[src/rtl/kalman_state_estimator_if.sv]
// Estimator port bundle: step control, model matrices, measurement and results.
interface kalman_state_estimator_if #(
  parameter int WIDTH = 16,
  parameter int nos   = 4,
  parameter int noo   = 2
);
  logic                                start;
  logic                                load_x0;
  logic [nos-1:0][WIDTH-1:0]           x0;
  logic [nos-1:0][nos-1:0][WIDTH-1:0]  A;
  logic [noo-1:0][nos-1:0][WIDTH-1:0]  C;
  logic [nos-1:0][noo-1:0][WIDTH-1:0]  K;
  logic [noo-1:0][WIDTH-1:0]           y;
  logic [nos-1:0][WIDTH-1:0]           x_hat;
  logic [nos-1:0][WIDTH-1:0]           x_pred;
  logic [noo-1:0][WIDTH-1:0]           innov;
  logic                                busy;
  logic                                done;

  modport master (
    output start, load_x0, x0, A, C, K, y,
    input  x_hat, x_pred, innov, busy, done
  );

  modport slave (
    input  start, load_x0, x0, A, C, K, y,
    output x_hat, x_pred, innov, busy, done
  );
endinterface

[src/rtl/kalman_state_estimator.sv]
// One Kalman estimator step (predict, innovate, correct) on a single serial MAC.
// ESTIMATOR_SATURATE_EN: saturate every reduction to WIDTH instead of wrapping.
module kalman_state_estimator #(
  parameter int WIDTH     = 16,
  parameter int nos       = 4,
  parameter int noo       = 2,
  parameter int FRAC_BITS = 8
) (
  input  logic clk,
  input  logic reset,
  kalman_state_estimator_if.slave bus
);
  localparam int PW = 2 * WIDTH;
  localparam int AW = 2 * WIDTH + $clog2(nos);
  localparam int MD = (nos > noo) ? nos : noo;
  localparam int CW = (MD > 1) ? $clog2(MD) : 1;

  typedef enum logic [2:0] {IDLE, PRED, INNOV, CORR, DONE} state_t;

  state_t state_q, state_d;
  logic [CW-1:0] i_q, k_q, i_last, k_last;
  logic signed [AW-1:0] acc_q, sum, shv;
  logic [nos-1:0][WIDTH-1:0] xh_q, xp_q;
  logic [noo-1:0][WIDTH-1:0] in_q, yl_q;
  logic done_q, k_end, row_end;
  logic signed [WIDTH-1:0] op_a, op_b, yi, pi, rowv, inn_v, cor_v;
  logic signed [PW-1:0] prod;
  logic signed [WIDTH:0] d_in, d_cr;

`ifdef ESTIMATOR_SATURATE_EN
  localparam logic signed [AW-1:0] SMAX =
    {{(AW-WIDTH+1){1'b0}}, {(WIDTH-1){1'b1}}};
  localparam logic signed [AW-1:0] SMIN = ~SMAX;
`endif

  function automatic logic [WIDTH-1:0] red(
    input logic signed [AW-1:0] v
  );
`ifdef ESTIMATOR_SATURATE_EN
    if (v > SMAX) red = SMAX[WIDTH-1:0];
    else if (v < SMIN) red = SMIN[WIDTH-1:0];
    else red = v[WIDTH-1:0];
`else
    red = v[WIDTH-1:0];
`endif
  endfunction

  function automatic logic signed [AW-1:0] sx1(
    input logic signed [WIDTH:0] v
  );
    sx1 = $signed({{(AW-WIDTH-1){v[WIDTH]}}, v});
  endfunction

  always_comb begin
    op_a = '0;
    op_b = '0;
    yi   = '0;
    pi   = '0;
    unique case (state_q)
      PRED:
        for (int r = 0; r < nos; r++)
          for (int c = 0; c < nos; c++)
            if (i_q == CW'(r) && k_q == CW'(c)) begin
              op_a = bus.A[r][c];
              op_b = xh_q[c];
            end
      INNOV:
        for (int r = 0; r < noo; r++)
          for (int c = 0; c < nos; c++)
            if (i_q == CW'(r) && k_q == CW'(c)) begin
              op_a = bus.C[r][c];
              op_b = xp_q[c];
            end
      CORR:
        for (int r = 0; r < nos; r++)
          for (int c = 0; c < noo; c++)
            if (i_q == CW'(r) && k_q == CW'(c)) begin
              op_a = bus.K[r][c];
              op_b = in_q[c];
            end
      default: ;
    endcase
    for (int r = 0; r < noo; r++)
      if (i_q == CW'(r)) yi = yl_q[r];
    for (int r = 0; r < nos; r++)
      if (i_q == CW'(r)) pi = xp_q[r];
  end

  assign prod = $signed({{WIDTH{op_a[WIDTH-1]}}, op_a})
              * $signed({{WIDTH{op_b[WIDTH-1]}}, op_b});
  assign sum  = (k_q == '0 ? '0 : acc_q)
              + $signed({{(AW-PW){prod[PW-1]}}, prod});
  assign shv  = sum >>> FRAC_BITS;
  assign rowv = red(shv);
  assign d_in = $signed({yi[WIDTH-1], yi})
              - $signed({rowv[WIDTH-1], rowv});
  assign d_cr = $signed({pi[WIDTH-1], pi})
              + $signed({rowv[WIDTH-1], rowv});
  assign inn_v = red(sx1(d_in));
  assign cor_v = red(sx1(d_cr));

  assign k_last  = (state_q == CORR) ? CW'(noo - 1) : CW'(nos - 1);
  assign i_last  = (state_q == INNOV) ? CW'(noo - 1) : CW'(nos - 1);
  assign k_end   = (k_q == k_last);
  assign row_end = k_end && (i_q == i_last);

  always_comb begin
    state_d = state_q;
    unique case (state_q)
      IDLE:  if (!bus.load_x0 && bus.start) state_d = PRED;
      PRED:  if (row_end) state_d = INNOV;
      INNOV: if (row_end) state_d = CORR;
      CORR:  if (row_end) state_d = DONE;
      DONE:  state_d = IDLE;
      default: state_d = IDLE;
    endcase
  end

  always_ff @(posedge clk or posedge reset) begin
    if (reset) state_q <= IDLE;
    else       state_q <= state_d;
  end

  always_ff @(posedge clk or posedge reset) begin
    if (reset) begin
      i_q    <= '0;
      k_q    <= '0;
      acc_q  <= '0;
      xh_q   <= '0;
      xp_q   <= '0;
      in_q   <= '0;
      yl_q   <= '0;
      done_q <= 1'b0;
    end else begin
      done_q <= (state_q == DONE);
      if (state_q == IDLE) begin
        if (bus.load_x0) begin
          xh_q <= bus.x0;
        end else if (bus.start) begin
          yl_q <= bus.y;
          i_q  <= '0;
          k_q  <= '0;
        end
      end else if (state_q != DONE) begin
        acc_q <= sum;
        if (k_end) begin
          k_q <= '0;
          i_q <= row_end ? '0 : i_q + 1'b1;
          for (int r = 0; r < nos; r++)
            if (i_q == CW'(r)) begin
              if (state_q == PRED) xp_q[r] <= rowv;
              if (state_q == CORR) xh_q[r] <= cor_v;
            end
          for (int r = 0; r < noo; r++)
            if (i_q == CW'(r) && state_q == INNOV)
              in_q[r] <= inn_v;
        end else begin
          k_q <= k_q + 1'b1;
        end
      end
    end
  end

  assign bus.x_hat  = xh_q;
  assign bus.x_pred = xp_q;
  assign bus.innov  = in_q;
  assign bus.done   = done_q;
  assign bus.busy   = (state_q == PRED) || (state_q == INNOV)
                   || (state_q == CORR);
endmodule
[src/flat_wrapper.sv]
// flat-port wrapper written by rule: the top's interface ports become plain ports
module kalman_state_estimator_flat 
#(
  parameter int WIDTH     = 16,
  parameter int nos       = 4,
  parameter int noo       = 2,
  parameter int FRAC_BITS = 8
)
  (clk, reset, bus_start, bus_load_x0, bus_x0, bus_A, bus_C, bus_K, bus_y, bus_x_hat, bus_x_pred, bus_innov, bus_busy, bus_done);
  kalman_state_estimator_if #(.WIDTH(WIDTH), .nos(nos), .noo(noo)) bus_i ();
  input  logic clk;
  input  logic reset;
  input wire logic [$bits(bus_i.start)-1:0] bus_start;
  input wire logic [$bits(bus_i.load_x0)-1:0] bus_load_x0;
  input wire logic [$bits(bus_i.x0)-1:0] bus_x0;
  input wire logic [$bits(bus_i.A)-1:0] bus_A;
  input wire logic [$bits(bus_i.C)-1:0] bus_C;
  input wire logic [$bits(bus_i.K)-1:0] bus_K;
  input wire logic [$bits(bus_i.y)-1:0] bus_y;
  output wire logic [$bits(bus_i.x_hat)-1:0] bus_x_hat;
  output wire logic [$bits(bus_i.x_pred)-1:0] bus_x_pred;
  output wire logic [$bits(bus_i.innov)-1:0] bus_innov;
  output wire logic [$bits(bus_i.busy)-1:0] bus_busy;
  output wire logic [$bits(bus_i.done)-1:0] bus_done;
  assign bus_i.start = bus_start;
  assign bus_i.load_x0 = bus_load_x0;
  assign bus_i.x0 = bus_x0;
  assign bus_i.A = bus_A;
  assign bus_i.C = bus_C;
  assign bus_i.K = bus_K;
  assign bus_i.y = bus_y;
  assign bus_x_hat = bus_i.x_hat;
  assign bus_x_pred = bus_i.x_pred;
  assign bus_innov = bus_i.innov;
  assign bus_busy = bus_i.busy;
  assign bus_done = bus_i.done;
  kalman_state_estimator #(.WIDTH(WIDTH), .nos(nos), .noo(noo), .FRAC_BITS(FRAC_BITS)) u_core (.clk(clk), .reset(reset), .bus(bus_i));
endmodule
[config.mk]
export PLATFORM = asap7
export DESIGN_NAME = kalman_state_estimator_flat
export DESIGN_NICKNAME = d
export VERILOG_FILES = /design/src/rtl/kalman_state_estimator_if.sv /design/src/rtl/kalman_state_estimator.sv /design/src/flat_wrapper.sv
export SDC_FILE = /design/constraint.sdc
export NUM_CORES = 2
export LEC_CHECK = 0
export ABC_AREA = 1
export BUFFER_PORTS_ARGS = -buffer_cell BUFx2_ASAP7_75t_R
export CELL_PAD_IN_SITES_DETAIL_PLACEMENT = 1
export CELL_PAD_IN_SITES_GLOBAL_PLACEMENT = 1
export CORE_MARGIN = 1.5
export CORE_UTILIZATION = 39
export CORNER = BC
export DETAILED_ROUTE_END_ITERATION = 10
export PLACE_DENSITY = 0.85
export RECOVER_POWER = 25
export REMOVE_ABC_BUFFERS = 1
export SLEW_MARGIN = 30
export SYNTH_ARGS = -nofsm -noshare
export SYNTH_HDL_FRONTEND = slang
export SYNTH_SLANG_ARGS = --single-unit
[constraint.sdc]
# times in ps, capacitances in fF
create_clock -name clk -period 1150 [get_ports clk]
set_clock_uncertainty 20 [all_clocks]
set_input_delay 115 -clock clk [delete_from_list [all_inputs] [get_ports clk]]
set_output_delay 115 -clock clk [all_outputs]
set_load 1 [all_outputs]
* Yosys cells after proc, flatten, opt, wreduce, memory -nomap -nowiden
Index checks and enable logic that the tools add are counted.
** Storage, ports and cells
- Output and inout port bits :: 162
- Bits in registers :: 234
- Word-level logic and storage cells :: 191
** Cells by class
- Multiplexer cells :: 98
- Eq/ne operators :: 20
- Multipliers :: 1
- Reduce and logical (&&, ||, !) cells :: 48
- Bitwise logic cells :: 2
- $add $sub $neg :: 5
** Operators by type and width (count)
- 16-bit two-way mux :: 75
- 64-bit two-way mux :: 4
- 16-bit one-hot mux with 3 select lines :: 2
- 5-bit AND reduction :: 8
- 34-bit adder :: 1
- 34-bit two-way mux :: 1
- 16-bit by 16-bit multiplier with 32-bit output :: 1
- 2-bit two-way mux :: 11
- 1-bit logical AND :: 20
- 16-bit adder :: 1
- 4-bit AND reduction :: 4
- 16-bit subtractor :: 1
- 2-bit nonzero test :: 7
- 3-bit two-way mux :: 4
- 3-bit one-hot mux with 4 select lines :: 1
- 2-bit equality test (second input constant) :: 4
- 2-bit by 1-bit inequality test with 1-bit output (second input constant) :: 4
- 3-bit by 2-bit equality test with 1-bit output (second input constant) :: 2
- 2-bit inequality test (second input constant) :: 3
- 3-bit AND reduction :: 2
- 2-bit by 1-bit adder with 2-bit output (second input constant) :: 2
- 2-bit by 1-bit equality test with 1-bit output (second input constant) :: 2
- 2-bit equality test :: 2
- 2-bit logical NOT :: 2
- other kinds (8) :: 10

* Logic depth before layout (Yosys ltp)
- Word-level depth :: 27
- Depth in mapped cells :: 57
- Depth with buffers taken out :: 50

* Least setup slack after synthesis
OpenSTA, ideal clock, no wires.
- Path type :: register -> register
- Start point :: reg u_core.k_q[0]
- End point :: reg u_core.xh_q (netlist bit u_core.bus.x_hat[63])
- Arrival time :: 1158.1 ps
- Library setup time :: 15.1 ps
- Clock period less this slack :: 1193.2 ps
- Stages on the path, launching flop included :: 57
- Path buffers :: 10
- Slack :: -43.2 ps
- Cell sequence :: DFFASRHQNx1 BUFx6f AND2x4 BUFx2 BUFx2 BUFx2 BUFx2 BUFx2 BUFx2 BUFx2 AO32x1 AO221x1 AO21x1 NOR2x1 OA21x2 AND2x2 BUFx2 NOR2x1 [... 21 more ...] AO21x1 FAx1 AO21x1 INVx1 NOR2x1 INVx1 AOI21x1 AOI21x1 OAI21x1 NOR2x1 NOR2x1 XOR2x2 OAI21x1 OAI21x1 INVx1 NAND2x1 NAND2x2 AOI21x1
** On the way
- Word-level cells in the longest chain between the ends :: 27
** RTL lines
- start, declared :: line kalman_state_estimator.sv:21 : logic [CW-1:0] i_q, k_q, i_last, k_last;
- start signal, assigned :: line kalman_state_estimator.sv:158 : k_q <= k_q + 1'b1;
- 2-bit logical NOT
- 1-bit logical AND :: line kalman_state_estimator.sv:63, kalman_state_estimator.sv:70, kalman_state_estimator.sv:77
- 16-bit two-way mux (16 in a row) :: line kalman_state_estimator.sv:63 : if (i_q == CW'(r) && k_q == CW'(c)) begin
- 16-bit one-hot mux with 3 select lines :: line kalman_state_estimator.sv:59 : unique case (state_q)
- 16-bit by 16-bit multiplier with 32-bit output :: line kalman_state_estimator.sv:90 : * $signed({{WIDTH{op_b[WIDTH-1]}}, op_b});
- 34-bit adder :: line kalman_state_estimator.sv:92 : + $signed({{(AW-PW){prod[PW-1]}}, prod});
- 16-bit adder :: line kalman_state_estimator.sv:98 : + $signed({rowv[WIDTH-1], rowv});
- 16-bit two-way mux :: line kalman_state_estimator.sv:152 : if (state_q == CORR) xh_q[r] <= cor_v;
- 16-bit two-way mux :: line kalman_state_estimator.sv:150 : if (i_q == CW'(r)) begin
- 64-bit two-way mux :: line kalman_state_estimator.sv:146 : if (k_end) begin
- 64-bit two-way mux :: line kalman_state_estimator.sv:144 : end else if (state_q != DONE) begin
- 64-bit two-way mux :: line kalman_state_estimator.sv:136 : if (state_q == IDLE) begin
- end signal, assigned :: line kalman_state_estimator.sv:138 : xh_q <= bus.x0;
- end signal, assigned by index :: line kalman_state_estimator.sv:152
- end, declared :: line kalman_state_estimator.sv:23 : logic [nos-1:0][WIDTH-1:0] xh_q, xp_q;
Parallel ways exist; a longest one is shown, timed or not. The select of a mux whose other input is x is not followed.
A chain may end at the register's enable or synchronous reset.

* Worst setup path in the final report
- Start point :: reg u_core.k_q[0]
- End point :: reg u_core.xh_q (netlist bit u_core.bus.x_hat[29])
The elaborated chain is that of the path after synthesis.

==> metrics.csv <==
metric;value;unit
numCtsBuffers;13;
critPathArrivalTime;1157;ps
finalHoldViolCount;0;
fin_hold_ws;19.6;ps
yosysMostFrequentCell;INVx1;
io_buffers;773;
die_area;1330;µm²
io_pins;774;
path_depth;43;
fmax;885;MHz
overflow;0;
cp_max_fo;31;
drt_iter0_drc;899;
viasPerCell;8.05;
synth_top_cell_area_share;19.4;%
finalWirelength;18000;µm
synth-main-ff-cell;DFFASRHQNx1;
grtUsageTotal;15.5;%
startpoint_type;flip-flop;
worst_pin_slew;385;ps
finalWeightedCongestion;0.670;
hold_path_class;reg2reg;
crit_buf_inv;10;
clock_latency;67;ps
stdcell_count;5152;
rows;123;
ys_types;43;
clkSinkCount;224;
crit_top_cell;NOR2x1;
core_area;1110;µm²
netlist_top_cells_count;INVx1, NOR2x1, NAND2x1, AO21x1, AOI21x1;
r2r_end;u_core.bus.x_hat[29];
htreeDepth;1;
start_util;39.4;%
placedCellCount;5088;
synth_area_leaders;DFFASRHQNx1, NOR2x1, FAx1, INVx1, AOI21x1;
status;finished with violations;
crit_type;reg2reg;
critPathRequiredTime;1177;ps
cp-endpoint;u_core.bus.x_hat[29];
slew_viol_final;164;
min_period_over_period;98.3;%
grt_pass1_wl;25100;µm
slowest_stage;FAx1;
synth_area_per_cell;0.114;µm²
synth_seq_area_share;19.4;%
ant_nets;0;
die_x;36.5;µm
cts_tree;built;
rr_startpoint;u_core.k_q[0];
fp.dieH;36.5;µm
end_kind;flip-flop;
dp_slack;-37.8;ps
layout.nets;5627;
clk_path_buf_depth;3;
cpLargestDelayFamily;simple AND/OR/NAND/NOR gates;
rr_worst_depth;43;
syn_inst;3838;
synth_top_area_cell;DFFASRHQNx1;
routedWlPerCell;3.48;µm
cts_root_buf;BUFx8;
yosysWarnings;1;
async_reset_ff_share;100;%
critPathMaxStageDelay;52;ps
grt_start_max_net_pins;104;
drive_gt1_share;29.6;%
grt_pass1_vias;37852;
dp_hpwl;15100;µm
violations;capacitance limit, slew limit;
vias;41480;
syn2layout_area_growth;19.4;%
setup_viol;0;
firstDrtPassIters;4;
cap_violations;2;
reg2reg_slack;20;ps
fin_crit;1130;ps
num_antenna_cells;0;
setup.worst_path.start;u_core.k_q[0];
netlist_area;437;µm²
drc;0;
clkTransAtPathRegs;15;ps
relSlewSlack;-20.5;%
setup_ws;20.0;ps
tns;0;ps
ys_seq_elements;224;
metal layers:
metal	routed length [µm]	track usage, %	vias to the layer above
M6	5	0	0
M5	1030	5.16	10
M3	8150	30.2	4079
M4	3370	9.10	734
M2	5390	31.7	22776
M1	-	-	13881
M7	0	0	-
per-stage QoR:
| stage | cell area, µm² | util (%) |
|---|---|---|
| global route | 522 | 47.0 |
| global placement | 510 | 45.9 |
| detailed placement | 512 | 46.1 |
| CTS | 518 | 46.7 |
| finish | 522 | 47.0 |
| floorplan | 433 | - |
worst reg2reg max path, delay by kind of cell (launching register included):
family	cells	stage delay, ps
AND/OR/NAND/NOR	15	380
adder cells (fa/ha/maj)	5	204
buffers and inverters	10	189
AO/OA/AOI/OAI	10	174
XOR/XNOR	3	102
flip-flops	1	46
logic make-up after synthesis:
| group | share of synthesized area, % |
|---|---|
| and+or+nand+nor | 26.2 |
| AOI/OAI and AO/OA | 29.1 |
| buffers and inverters | 10.8 |
| DFF | 19.4 |
| adders and majority gates | 8.65 |
| xor gates and xnor gates | 5.76 |
| other | 0.0100 |
registers in the layout (all words and copies together) (netlist names):
register           flops
u_core.bus.done        1
u_core.yl_q           32
u_core.bus.x_pred     64
u_core.k_q             2
u_core.i_q             2
u_core.bus.innov      32
u_core.acc_q          24
u_core.bus.x_hat      64
u_core.state_q         3
how the worst min path moves through the flow:
stage                                 to  slack, ps            startpoint  cells after the start
floorplan            u_core.bus.x_hat[0]         18   u_core.bus.x_hat[0]                      1
global placement     u_core.bus.x_hat[0]         19   u_core.bus.x_hat[0]                      1
detailed placement   u_core.bus.x_hat[0]         20   u_core.bus.x_hat[0]                      1
CTS                  u_core.bus.x_hat[0]         20   u_core.bus.x_hat[0]                      1
global route        u_core.bus.x_hat[39]         21  u_core.bus.x_hat[39]                      1
finish               u_core.bus.x_hat[0]         20   u_core.bus.x_hat[0]                      1
placed cells by master, fill, tap and decap left out, types with 17 or more instances in the layout:
cell type,n
AND2x2,129
AND3x1,118
AO21x1,260
AO221x1,44
AO22x1,72
AO32x1,88
AOI21x1,251
AOI22x1,65
BUFx2,775
BUFx3,132
BUFx6f,24
DFFASRHQNx1,224
FAx1,177
INVx1,741
NAND2x1,310
NAND2x2,22
NAND3x1,44
NOR2x1,497
NOR2x2,17
NOR3x1,27
OA21x2,86
OAI21x1,172
OAI22x1,30
TIEHIx1,224
XNOR2x2,19
XOR2x2,138
timing repair:
| item | 4_1_cts | 5_1_grt |
|---|---|---|
| setup endpoints to repair | 10 | 22 |
| pin swaps | 4 | 18 |
| hold buffers | 0 | 0 |
| setup buffers | 13 | 23 |
| resized for setup | 2 | 16 |
cell type report:
| cell class | count | area (µm²) |
|---|---|---|
| fill | 8038 | 588 |
| clock inverter | 5 | 0.700 |
| timing repair buffer | 944 | 74.4 |
| clock buffer | 16 | 4.27 |
| multi-input combinational | 2671 | 306 |
| tie | 224 | 9.80 |
| tap | 308 | 8.98 |
| inverter | 760 | 33.6 |
| sequential | 224 | 84.9 |
Power is not shown: default switching activity piles up to over one toggle a cycle in this logic, so the estimate is an artifact.
